**src/rtl/btn_led_pkg.sv**
```systemverilog
// Shared types and helpers for the button-driven LED sequencer.
package btn_led_pkg;

   // LED operating modes, stepped once per debounced button press.
   typedef enum logic [2:0] {
      OFF  = 3'd0,
      ON   = 3'd1,
      SLOW = 3'd2,
      FAST = 3'd3,
      DIM  = 3'd4
   } mode_t;

   // Mode sequence OFF -> ON -> SLOW -> FAST -> DIM -> OFF; unknown codes recover to OFF.
   function automatic mode_t next_mode(input mode_t cur);
      case (cur)
         OFF:     next_mode = ON;
         ON:      next_mode = SLOW;
         SLOW:    next_mode = FAST;
         FAST:    next_mode = DIM;
         DIM:     next_mode = OFF;
         default: next_mode = OFF;
      endcase
   endfunction

   // True for the modes that blink from the phase counter.
   function automatic logic is_blink(input mode_t cur);
      is_blink = (cur == SLOW) || (cur == FAST);
   endfunction

endpackage

```
**src/rtl/btn_debounce.sv**
```systemverilog
// Two-flop synchroniser plus stable-count debouncer for a raw push-button.
// rise is a registered one-cycle pulse on each debounced rising edge.
module btn_debounce #(
   parameter int unsigned DEB_CYCLES = 1_000_000
) (
   input  logic clk,
   input  logic rst,
   input  logic btn_raw,
   output logic btn_db,
   output logic rise
);

   localparam int unsigned    CW       = (DEB_CYCLES > 2) ? $clog2(DEB_CYCLES) : 1;
   localparam logic [CW-1:0]  CNT_LAST = CW'(DEB_CYCLES - 1);

   logic          sync_1;
   logic          btn_s;
   logic          btn_db_q;
   logic [CW-1:0] cnt;

   // Bring the asynchronous button into the clk domain.
   always_ff @(posedge clk or posedge rst) begin
      if (rst) begin
         sync_1 <= 1'b0;
         btn_s  <= 1'b0;
      end else begin
         sync_1 <= btn_raw;
         btn_s  <= sync_1;
      end
   end

   // Count consecutive cycles of disagreement; accept the new level only after DEB_CYCLES of them.
   always_ff @(posedge clk or posedge rst) begin
      if (rst) begin
         cnt    <= '0;
         btn_db <= 1'b0;
      end else if (btn_s == btn_db) begin
         cnt <= '0;
      end else if (cnt == CNT_LAST) begin
         btn_db <= btn_s;
         cnt    <= '0;
      end else begin
         cnt <= cnt + CW'(1);
      end
   end

   // Registered rising-edge detect of the debounced level; releases produce nothing.
   always_ff @(posedge clk or posedge rst) begin
      if (rst) begin
         btn_db_q <= 1'b0;
         rise     <= 1'b0;
      end else begin
         btn_db_q <= btn_db;
         rise     <= btn_db & ~btn_db_q;
      end
   end

endmodule

```
**src/rtl/btn_led_ctrl.sv**
```systemverilog
// Board-level LED sequencer: debounced button steps a mode FSM that selects
// off, on, slow blink, fast blink or PWM-dimmed drive for led0_b.
module btn_led_ctrl
   import btn_led_pkg::*;
#(
   parameter int unsigned DEB_CYCLES = 1_000_000,
   parameter int unsigned SLOW_HALF  = 50_000_000,
   parameter int unsigned FAST_HALF  = 12_500_000,
   parameter int unsigned PWM_W      = 8,
   parameter int unsigned DIM_DUTY   = 32
) (
   input  logic       clk,
   input  logic       rst,
   input  logic       btn_0,
   output logic       led0_b,
   output logic [2:0] mode,
   output logic       press
);

   localparam int unsigned   HALF_MAX  = (SLOW_HALF > FAST_HALF) ? SLOW_HALF : FAST_HALF;
   localparam int unsigned   BW        = (HALF_MAX > 2) ? $clog2(HALF_MAX) : 1;
   localparam logic [BW-1:0] SLOW_LAST = BW'(SLOW_HALF - 1);
   localparam logic [BW-1:0] FAST_LAST = BW'(FAST_HALF - 1);
   // One bit wider than the counter so DIM_DUTY = 2**PWM_W gives a constant-on LED.
   localparam logic [PWM_W:0] DUTY     = (PWM_W + 1)'(DIM_DUTY);

   mode_t            mode_q;
   logic             press_i;
   logic             btn_db;
   logic [BW-1:0]    blink_cnt;
   logic [BW-1:0]    blink_last;
   logic             phase;
   logic [PWM_W-1:0] pwm_cnt;
   logic             pwm_on;
   logic             led_nxt;

   btn_debounce #(
      .DEB_CYCLES (DEB_CYCLES)
   ) u_debounce (
      .clk     (clk),
      .rst     (rst),
      .btn_raw (btn_0),
      .btn_db  (btn_db),
      .rise    (press_i)
   );

   // A press pulse is only ever issued while the debounced level is high.
   assert property (@(posedge clk) disable iff (rst) press_i |-> btn_db);

   // Mode FSM: every press advances exactly one step, wrapping DIM back to OFF.
   always_ff @(posedge clk or posedge rst) begin
      if (rst) begin
         mode_q <= OFF;
      end else if (press_i) begin
         mode_q <= next_mode(mode_q);
      end
   end

   // Pick the half-period terminal count for the current blink rate.
   always_comb begin
      blink_last = FAST_LAST;
      if (mode_q == SLOW) begin
         blink_last = SLOW_LAST;
      end
   end

   // Blink phase: restart lit on every mode change, toggle each half-period while blinking.
   always_ff @(posedge clk or posedge rst) begin
      if (rst) begin
         blink_cnt <= '0;
         phase     <= 1'b1;
      end else if (press_i) begin
         blink_cnt <= '0;
         phase     <= 1'b1;
      end else if (is_blink(mode_q)) begin
         if (blink_cnt == blink_last) begin
            blink_cnt <= '0;
            phase     <= ~phase;
         end else begin
            blink_cnt <= blink_cnt + BW'(1);
         end
      end else begin
         blink_cnt <= '0;
      end
   end

   // Free-running PWM counter, independent of mode.
   always_ff @(posedge clk or posedge rst) begin
      if (rst) begin
         pwm_cnt <= '0;
      end else begin
         pwm_cnt <= pwm_cnt + PWM_W'(1);
      end
   end

   assign pwm_on = ({1'b0, pwm_cnt} < DUTY);

   // Select the LED level for the current mode.
   always_comb begin
      led_nxt = 1'b0;
      case (mode_q)
         OFF:        led_nxt = 1'b0;
         ON:         led_nxt = 1'b1;
         SLOW, FAST: led_nxt = phase;
         DIM:        led_nxt = pwm_on;
         default:    led_nxt = 1'b0;
      endcase
   end

   // Register the LED drive so the pin is glitch-free.
   always_ff @(posedge clk or posedge rst) begin
      if (rst) begin
         led0_b <= 1'b0;
      end else begin
         led0_b <= led_nxt;
      end
   end

   assign mode  = mode_q;
   assign press = press_i;

endmodule
```
**config.mk**
```make
export PLATFORM = asap7
export DESIGN_NAME = btn_led_ctrl
export DESIGN_NICKNAME = d
export VERILOG_FILES = /design/src/rtl/btn_led_pkg.sv /design/src/rtl/btn_debounce.sv /design/src/rtl/btn_led_ctrl.sv
export SDC_FILE = /design/constraint.sdc
export NUM_CORES = 1
export LEC_CHECK = 0
export BUFFER_PORTS_ARGS = -buffer_cell BUFx2_ASAP7_75t_R
export CAP_MARGIN = 20
export CORE_UTILIZATION = 30
export CORNER = TC
export CTS_CLUSTER_SIZE = 12
export DETAILED_ROUTE_END_ITERATION = 6
export MAX_ROUTING_LAYER = M5
export PLACE_DENSITY_LB_ADDON = 0.3
export SLEW_MARGIN = 20
export SYNTH_ARGS = -nofsm -noshare
export SYNTH_HDL_FRONTEND = slang
export SYNTH_SLANG_ARGS = --single-unit
```
**constraint.sdc**
```tcl
# times in ps, capacitances in fF
create_clock -name clk -period 340 [get_ports clk]
set_input_delay 17 -clock clk [delete_from_list [all_inputs] [get_ports clk]]
set_output_delay 17 -clock clk [all_outputs]
set_load 3 [all_outputs]
```
==> summary.md, run 1 <==
| Metric | Value |
|---|---|
| Root buf cell | `BUFx4` |
| CTS resizes | `0` |
| Count of final hold-check violations | `0` |
| Fin crit period | `321 ps` |
| Die Footprint | `204 um2` |
| Setup TNS | `0 ps` |
| Pwr Total | `293 uW` |
| M3 WL | `377 um` |
| Vias in the first global route | `2769` |
| Power Internal | `191 uW` |
| Post-DR vias/cell | `6.19` |
| Max-Cap Viols | `0` |
| Final HPWL DP | `519 um` |
| Grt total ovfl | `0` |
| CP Max Fanout | `5` |
| Post-DRT Antenna Nets | `0` |
| Rows | `45` |
| Routability cong. | `0.548` |
| CP Data Arrival Time | `365 ps` |
| Pleak | `38.2 nW` |
| First-pass DRT Iterations | `2` |
| Worst-path clk slew | `25 ps` |
| Layout area overhead | `20.1%` |
| Period utilization | `94.4%` |
| First-pass GRT wire length | `1250 um` |
| Switching part of the total | `34.9%` |
| Die Ht | `14.3 um` |
| Unrepaired setup endpoints after global routing | `false` |
| Min Hold Slack | `10.7 ps` |
| IO Port Bufs | `7` |
| Max Clk Rate | `3120 MHz` |
| Logic pwr share | `5.5%` |
| Slew Viols, Final | `0` |
| Slowest-stage cell, CP | `DFFASRHQNx1` |
| Worst-Margin Slew | `142 ps` |
| Clk buf depth | `2` |
| Top-area cell type share of the netlist area | `53.5%` |
| H-tree lvl count | `3` |
| Final Setup Violations | `0` |
| Max-slew headroom | `55.7%` |
| Worst path most repeated cell | `OR5x1` |
| CP Capture Type | `flip-flop` |
| Largest net degree at the start of global routing | `35` |
| Iter 0 DRT Violations | `74` |
| Clock network power share | `50.8%` |
| Worst reg2reg path depth | `6` |
| Switch Pwr | `102 uW` |
| Io pins | `8` |
| M4 WL | `33 um` |
| Clock Skew | `4.85 ps` |
| Cell count after synthesis | `282` |
| Startpoint types | `flip-flop` |
| Worst-Skew Late Latency | `64 ps` |
| CP Cell Sequence | `OR5x1 > OR5x1 > BUFx3 > OR3x1 > NAND2x1 > AND4x1` |
| DRC | `0` |
| CTS tree | `done` |
| VDD IR max | `1.67 mV` |
| Path type of the worst setup path | `flip-flop to flip-flop` |
| Netlist cell types | `28` |
| DR vias | `2955` |
| TritonCTS Buffers | `9` |
| Gr usage total | `6.09%` |
| Yosys reg bits | `64` |
| Diodes inserted | `0` |
| Req. time, crit path | `384 ps` |
| Outcome | `finished, final reports clean` |
| Total clock sinks | `64` |
| Sequential share of power | `43.7%` |
| PwrDens | `5370 nW/um2` |
| Initial core utilization | `30.5%` |
| Synth Area per Inst | `0.161 um2` |
| Hold Path Class | `input pin to async pin` |
| Die width | `14.3 um` |
| Fraction of layout cells with a size suffix above 1 | `24.8%` |
| Final WL | `731 um` |
| FF-to-FF setup slack | `19 ps` |
| Top layer in use | `M5` |
| Post-Synthesis Cell Area | `45.4 um2` |
| Synth warn | `1` |
| Slowest stage delay, CP | `68 ps` |
| Core ar. | `149 um2` |
| Sequential share of the synthesized area | `53.5%` |
| Synth top area cells | `DFFASRHQNx1 53%, AND3x1 5.4%, OR3x1 5.2%, XOR2x2 4.9%, NAND2x1 4.4%` |
| Area leader, netlist | `DFFASRHQNx1` |
| WL M2 | `301 um` |
| DR WL/cell | `1.53 um` |
| Fin nets | `385` |
cells in the mapped netlist:
master       number
AND2x2           10
AND3x1           28
AND3x2            1
AND4x1           16
AND4x2            2
AND5x1            2
AO21x1            7
AO32x1            1
AOI211x1          1
AOI21x1           3
BUFx2             8
BUFx3             1
BUFx6f            1
DFFASRHQNx1      64
INVx1            18
NAND2x1          23
NOR2x1            2
NOR3x1            1
OA21x2            2
OA31x2            1
OAI21x1          15
OR2x2             9
OR3x1            27
OR4x1            14
OR5x1             6
TIEHIx1           1
XNOR2x2           4
XOR2x2           14
layout make-up:
type | instances | area (um2)
Multi-Input combinational cell | 189 | 19.5
Inverter | 18 | 0.802
Fill cell | 711 | 94.4
Tap cell | 90 | 2.62
Clock inverter | 6 | 0.539
Tie cell | 64 | 2.80
Sequential cell | 64 | 24.3
Clock buffer | 10 | 0.991
Timing Repair Buffer | 36 | 3.02
critical path, delay by kind of cell (launching register included):
family / cells / cell delay (ps)
flip-flops: 1 / 68
buffers and inverters: 1 / 30
AND/OR/NAND/NOR: 5 / 205
routing by layer:
metal	vias to the layer above	track usage (%)
M1	1135	-
M2	1716	10.4
M7	-	-
M3	88	9.19
M6	0	-
M4	16	1.55
M5	0	1.81
power groups by stage:
stage | logic (mW) | clock network, mW | registers [mW]
3_3_place_gp | 0.0148 | 0 | 0.132
2_1_floorplan | 0.0122 | 0 | 0.132
3_5_place_dp | 0.0148 | 0 | 0.132
4_1_cts | 0.0159 | 0.152 | 0.128
5_1_grt | 0.0175 | 0.160 | 0.128
6_report | 0.0161 | 0.149 | 0.128
cells by family after synthesis:
kind of cell,share of synthesized area [%]
AOI/OAI and AO/OA,7.55
and+or+nand+nor,29.0
DFF,53.5
other,0.0964
buffers and inverters,3.53
xor gates and xnor gates,6.36
flip-flops by register name, indices dropped and copies added, names as in the netlist:
name / flops
mode: 3
u_debounce.cnt: 20
u_debounce.sync_1: 1
u_debounce.btn_s: 1
u_debounce.rise: 1
u_debounce.btn_db: 1
led0_b: 1
blink_cnt: 26
u_debounce.btn_db_q: 1
pwm_cnt: 8
phase: 1
repair_timing:
item                      4_1_cts  5_1_grt
hold buffers                    5        1
setup buffers                   0        0
hold endpoints to repair       30        1
worst paths after layout:
path / startpoint / to
setup / recovery: blink_cnt[4] / blink_cnt[22]
hold / removal: rst / u_debounce.cnt[13]
setup reg to reg: blink_cnt[4] / blink_cnt[22]
hold reg to reg: u_debounce.sync_1 / u_debounce.btn_s
max in group asynchronous: rst / blink_cnt[17]
min in group clk: btn_0 / u_debounce.sync_1
metrics by stage:
| step | util [%] | std cells | worst slack (ps) | area, um2 |
|---|---|---|---|---|
| global route | 36.6 | 477 | 10.5 | 54.5 |
| CTS | 36.5 | 476 | 18.8 | 54.4 |
| global placement | 35.3 | 455 | 25.2 | 52.5 |
| floorplan | - | 345 | 11.2 | 48.1 |
| detailed placement | 35.3 | 455 | 20.5 | 52.5 |
| finish | 36.6 | 477 | 19.1 | 54.5 |
cells in the final DEF, fill, tap and decap left out, drive strengths merged:
master     instances
OR5                6
AND3              29
TIEHI             64
AOI21              3
NAND2             23
OR4               14
BUF               46
OA31               1
AO21               7
AND4              18
AOI211             1
OR3               27
NOR2               2
OA21               2
OR2                9
OAI21             15
DFFASRHQN         64
XNOR2              4
NOR3               1
AND2              10
INV               24
AND5               2
XOR2              14
AO32               1
Power figures use the tool's default switching activity.
==> run 2, diff against run 1 <==
- CTS_BUF_LIST: default -> BUFx8_ASAP7_75t_R
==> summary.md, run 2 (synthesis results as in run 1) <==
| Metric | Value |
|---|---|
| DR WL/cell | `1.53 um (about the same)` |
| Count of final hold-check violations | `0 (unchanged)` |
| Critical Path End | `blink_cnt[22] (unchanged)` |
| Core ar. | `149 um2 (unchanged)` |
| Fin crit period | `320 ps (was 321 ps)` |
| Fin nets | `383 (was 385)` |
| Layout area overhead | `21.2% (was 20.1%)` |
| Max-Cap Viols | `0 (unchanged)` |
| Startpoint types | `flip-flop (unchanged)` |
| CP Capture Type | `flip-flop (unchanged)` |
| Iter 0 DRT Violations | `79 (was 74)` |
| Top Registers | `blink_cnt (26), u_debounce.cnt (20), pwm_cnt (8) (unchanged)` |
| Clk buf depth | `2 (unchanged)` |
| Grt total ovfl | `0 (unchanged)` |
| Gr usage total | `6.06% (was 6.09%)` |
| Slew Viols, Final | `0 (unchanged)` |
| Largest Register | `blink_cnt (unchanged)` |
| R2r startpoint | `blink_cnt[4] (unchanged)` |
| CP Data Arrival Time | `354 ps (was 365 ps)` |
| Outcome | `finished, final reports clean (unchanged)` |
| Fin area | `55.0 um2 (was 54.5 um2)` |
| Largest net degree at the start of global routing | `35 (unchanged)` |
| Max Clk Rate | `3130 MHz (was 3120 MHz)` |
| Setup TNS | `0 ps (unchanged)` |
| Worst reg2reg path depth | `6 (unchanged)` |
| Req. time, crit path | `374 ps (was 384 ps)` |
| First-pass DRT Iterations | `3 (was 2)` |
| CTS tree | `done (unchanged)` |
| Reg area | `24.3 um2 (unchanged)` |
| Path type of the worst setup path | `flip-flop to flip-flop (unchanged)` |
| Worst Setup SP | `blink_cnt[4] (unchanged)` |
| Pwr Total | `336 uW (was 293 uW)` |
| Final Setup Violations | `0 (unchanged)` |
| Die Ht | `14.3 um (unchanged)` |
| Most frequent cells in the layout | `64 x DFFASRHQNx1, 64 x TIEHIx1, 28 x AND3x1 (unchanged)` |
| Reg2reg end | `blink_cnt[22] (unchanged)` |
| Routability cong. | `0.548 (unchanged)` |
| IO Port Bufs | `7 (unchanged)` |
| Total clock sinks | `64 (unchanged)` |
| Worst-Skew Late Latency | `54 ps (was 64 ps)` |
| FILL cells | `700 (was 711)` |
| Final WL | `728 um (was 731 um)` |
| Final HPWL DP | `519 um (unchanged)` |
| Fraction of layout cells with a size suffix above 1 | `24.2% (was 24.8%)` |
| Die width | `14.3 um (unchanged)` |
| FF-to-FF setup slack | `20 ps (was 19 ps)` |
| Hold Path Class | `input pin to async pin (unchanged)` |
| Io pins | `8 (unchanged)` |
| Placed inst area | `52.5 um2 (unchanged)` |
| First-pass GRT wire length | `1250 um (about the same)` |
| Number of hold buffers added after CTS | `4 (was 5)` |
| DRC | `0 (unchanged)` |
| Post-DR vias/cell | `6.13 (was 6.19)` |
| CTS resizes | `0 (unchanged)` |
| Die Footprint | `204 um2 (unchanged)` |
| Clock Skew | `3.84 ps (was 4.85 ps)` |
| PwrDens | `6110 nW/um2 (was 5370 nW/um2)` |
| CP Max Fanout | `5 (unchanged)` |
| Max reg flops | `26 (unchanged)` |
| Multi-input gate area in the final layout | `19.5 um2 (unchanged)` |
| Max-slew headroom | `55.9% (was 55.7%)` |
| Period utilization | `94.0% (was 94.4%)` |
| Initial core utilization | `30.5% (unchanged)` |
| TritonCTS Buffers | `9 (unchanged)` |
| Root buf cell | `BUFx8 (was BUFx4)` |
| Unrepaired setup endpoints after global routing | `false (unchanged)` |
| Vias in the first global route | `2758 (was 2769)` |
| H-tree lvl count | `3 (unchanged)` |
| Post-DRT Antenna Nets | `0 (unchanged)` |
| VDD IR max | `2.18 mV (was 1.67 mV)` |
| Diodes inserted | `0 (unchanged)` |
| DR vias | `2914 (was 2955)` |
| Worst-path clk slew | `17 ps (was 25 ps)` |
| Pleak | `39.1 nW (was 38.2 nW)` |
| Setup bufs post-CTS | `0 (unchanged)` |
| Rows | `45 (unchanged)` |
| Worst-Margin Slew | `141 ps (was 142 ps)` |
==> run 2: power by group <==
| group | internal (mW) | switching, mW | total [mW] | leakage (nW) |
|---|---|---|---|---|
| Sequential | 0.128 | 0.00103 | 0.129 | 9.31 |
| Clock | 0.0994 | 0.0920 | 0.191 | 2.81 |
| Combinational | 0.00376 | 0.0119 | 0.0157 | 26.9 |
| Total | 0.231 | 0.105 | 0.336 | 39.1 |
==> run 2: final cells by class <==
cell class | count | share of cell area (%)
flip-flops and latches | 64 | 44.1
tie cells | 64 | 5.09
clock inverters | 7 | 1.06
inverters | 18 | 1.46
well taps | 90 | 4.77
repair buffers | 34 | 5.22
multi-input cells | 189 | 35.4
clock buffers | 9 | 2.86
==> run 2: worst min path at each step <==
stage,start,end,slack [ps],depth (start not counted)
after global placement,btn_0,u_debounce.sync_1,23,1
after global routing,rst,u_debounce.cnt[13],7,3
after floorplan,btn_0,u_debounce.sync_1,7,0
final,rst,u_debounce.cnt[13],5,3
after CTS,rst,u_debounce.cnt[13],7,3
after detailed placement,btn_0,u_debounce.sync_1,23,1
==> run 2: routing by layer <==
layer  part of all wire, %  vias up  routed length (um)  track usage (%)
M2                      41     1684                 299             10.3
M5                     2.2        0                  16             1.57
M4                     4.7       15                  34             1.61
M3                      52       84                 378             9.31
M6                       0        0                   0                -
M1                       -     1131                   -                -
M7                       0        -                   0                -
==> run 2: per-stage QoR <==
| step | setup slack (ps) | utilization, % | hold slack, ps | std cells |
|---|---|---|---|---|
| after floorplan | 11.2 | - | 6.62 | 345 |
| after global placement | 25.2 | 35.3 | 22.8 | 455 |
| after detailed placement | 20.5 | 35.3 | 22.8 | 455 |
| after CTS | 20.7 | 36.9 | 6.63 | 475 |
| after global routing | 12.2 | 36.9 | 7.24 | 475 |
| final | 20.3 | 36.9 | 4.61 | 475 |
==> run 2: worst max-delay path, stage by stage, from the launching register on <==
cell,delay (ps)
DFFASRHQNx1,65
OR5x1,61
OR5x1,65
BUFx3,30
OR3x1,34
NAND2x1,13
AND4x1,32
==> run 3, diff against run 2 <==
- clock period: 340 -> 260 ps (I/O delays scaled with it)
==> summary.md, run 3 (synthesis results as in run 1) <==
| Metric | Value |
|---|---|
| TritonCTS Buffers | `9 (unchanged)` |
| Outcome | `finished, violations left (was finished, final reports clean)` |
| Largest Register | `blink_cnt (unchanged)` |
| Final WL | `792 um (was 728 um)` |
| CP Capture Type | `flip-flop (unchanged)` |
| FF-to-FF setup slack | `-39 ps (was 20 ps)` |
| Final Setup Violations | `34 (was 0)` |
| Worst-path clk slew | `16 ps (was 17 ps)` |
| Setup TNS | `-686 ps (was 0 ps)` |
| Layout area overhead | `31.7% (was 21.2%)` |
| Fraction of layout cells with a size suffix above 1 | `33.2% (was 24.2%)` |
| Initial core utilization | `30.5% (unchanged)` |
| Gr usage total | `6.48% (was 6.06%)` |
| Top Registers | `blink_cnt (26), u_debounce.cnt (20), pwm_cnt (8) (unchanged)` |
| Io pins | `8 (unchanged)` |
| Worst-Skew Late Latency | `53 ps (was 54 ps)` |
| Final HPWL DP | `560 um (was 519 um)` |
| Hold Path Class | `input pin to async pin (unchanged)` |
| Pleak | `50.8 nW (was 39.1 nW)` |
| Fin area | `59.7 um2 (was 55.0 um2)` |
| Max reg flops | `26 (unchanged)` |
| Min Hold Slack | `2.11 ps (was 4.61 ps)` |
| Req. time, crit path | `295 ps (was 374 ps)` |
| Worst reg2reg path depth | `5 (was 6)` |
| PnR worst setup slack | `-39.5 ps (was 20.3 ps)` |
| DRC | `0 (unchanged)` |
| First-pass DRT Iterations | `3 (unchanged)` |
| Largest net degree at the start of global routing | `28 (was 35)` |
| Fin crit period | `299 ps (was 320 ps)` |
| FILL cells | `725 (was 700)` |
| Root buf cell | `BUFx8 (unchanged)` |
| Post-DRT Antenna Nets | `0 (unchanged)` |
| Pwr Total | `431 uW (was 336 uW)` |
| Most frequent cells in the layout | `64 x DFFASRHQNx1, 64 x TIEHIx1, 62 x BUFx3 (was 64 x DFFASRHQNx1, 64 x TIEHIx1, 28 x AND3x1)` |
| CTS tree | `done (unchanged)` |
| Max-Cap Viols | `0 (unchanged)` |
| Post-DR vias/cell | `5.95 (was 6.13)` |
| Post-Place Worst Slack | `-42.3 ps (was 20.5 ps)` |
| Reg area | `24.3 um2 (unchanged)` |
| Worst-Margin Slew | `120 ps (was 141 ps)` |
| VDD IR max | `3.00 mV (was 2.18 mV)` |
| H-tree lvl count | `3 (unchanged)` |
| Die Ht | `14.3 um (unchanged)` |
| Core ar. | `149 um2 (unchanged)` |
| Vias in the first global route | `3010 (was 2758)` |
| Total clock sinks | `64 (unchanged)` |
| Clk buf depth | `2 (unchanged)` |
| Unrepaired setup endpoints after global routing | `true (was false)` |
| Routability cong. | `0.550 (was 0.548)` |
| Rows | `45 (unchanged)` |
| DR WL/cell | `1.51 um (was 1.53 um)` |
| Multi-input gate area in the final layout | `19.5 um2 (about the same)` |
| DR vias | `3118 (was 2914)` |
| R2r startpoint | `blink_cnt[4] (unchanged)` |
| Fin nets | `432 (was 383)` |
| Max-slew headroom | `62.6% (was 55.9%)` |
| Period utilization | `115% (was 94.0%)` |
| CP Max Fanout | `4 (was 5)` |
| Clock Skew | `3.79 ps (was 3.84 ps)` |
| Reg2reg end | `blink_cnt[24] (was blink_cnt[22])` |
| IO Port Bufs | `7 (unchanged)` |
| CP Data Arrival Time | `335 ps (was 354 ps)` |
| PwrDens | `7210 nW/um2 (was 6110 nW/um2)` |
| First-pass GRT wire length | `1340 um (was 1250 um)` |
| Die width | `14.3 um (unchanged)` |
| Startpoint types | `flip-flop (unchanged)` |
| Iter 0 DRT Violations | `46 (was 79)` |
| Failing checks | `negative setup slack` |
| Diodes inserted | `0 (unchanged)` |
| Path type of the worst setup path | `flip-flop to flip-flop (unchanged)` |
| Placed inst area | `55.9 um2 (was 52.5 um2)` |
| Slew Viols, Final | `0 (unchanged)` |
| Die Footprint | `204 um2 (unchanged)` |
| Max Clk Rate | `3340 MHz (was 3130 MHz)` |
| Grt total ovfl | `0 (unchanged)` |
| Count of final hold-check violations | `0 (unchanged)` |
run 3: cell types whose count changed in the layout (fill, tap and decap cells not counted):
cell / previous run / this run
BUFx3: 22 / 62
BUFx6f: 1 / 10
INVx5: 3 / 1
OR3x1: 27 / 25
OR3x2: 0 / 2
AO21x1: 7 / 6
AO21x2: 0 / 1
INVx1: 18 / 19
INVx2: 1 / 2
run 3: worst max-delay path by stage:
stage	startpoint	endpoint	slack (ps)	cells past startpoint
finish	blink_cnt[4]	blink_cnt[24]	-39	5
global route	blink_cnt[4]	blink_cnt[24]	-48	5
CTS	blink_cnt[4]	blink_cnt[24]	-39	5
detailed placement	blink_cnt[3]	blink_cnt[21]	-42	6
global placement	blink_cnt[4]	blink_cnt[22]	-40	6
floorplan	blink_cnt[0]	blink_cnt[24]	-69	7
run 3: cell type report:
class | count | area share, %
sequential | 64 | 40.6
multi-input combinational | 189 | 32.7
timing repair buffer | 83 | 12.9
tie | 64 | 4.69
tap | 90 | 4.39
clock buffer | 9 | 2.64
inverter | 18 | 1.34
clock inverter | 7 | 0.805
run 3: critical path, cell delays in order, from the launching register on:
cell         delay (ps)
DFFASRHQNx1          60
OR5x1                58
OR5x1                57
OR3x1                45
XNOR2x2              34
AND3x2               27
run 3: metal layers:
layer  global-route usage (%)  wire length, um  share of wire, %
M7                          -                0                 0
M6                          -                0                 0
M5                       1.49               14               1.8
M2                       10.3              307                39
M4                       1.51               35               4.4
M3                       10.8              434                55
run 3: report_power, final:
group | switching (mW) | leakage (nW) | internal (mW) | total [mW]
registers | 0.000781 | 9.31 | 0.167 | 0.168
logic | 0.0165 | 38.9 | 0.00643 | 0.0230
clock network | 0.113 | 2.63 | 0.127 | 0.239
total | 0.130 | 50.8 | 0.300 | 0.431
run 3: timing repair:
item | 4_1_cts | 5_1_grt
resized for setup | 13 | 0
hold endpoints to repair | 25 | 0
setup endpoints to repair | 34 | 35
pin swaps | 16 | 8
gates cloned | 2 | 0
setup buffers | 8 | 3
hold buffers | 4 | 0
run 3: metrics by stage:
stage               cells  util, %
finish                524     40.1
detailed placement    491     37.5
global route          524     40.1
global placement      491     37.5
floorplan             345        -
CTS                   521     39.9
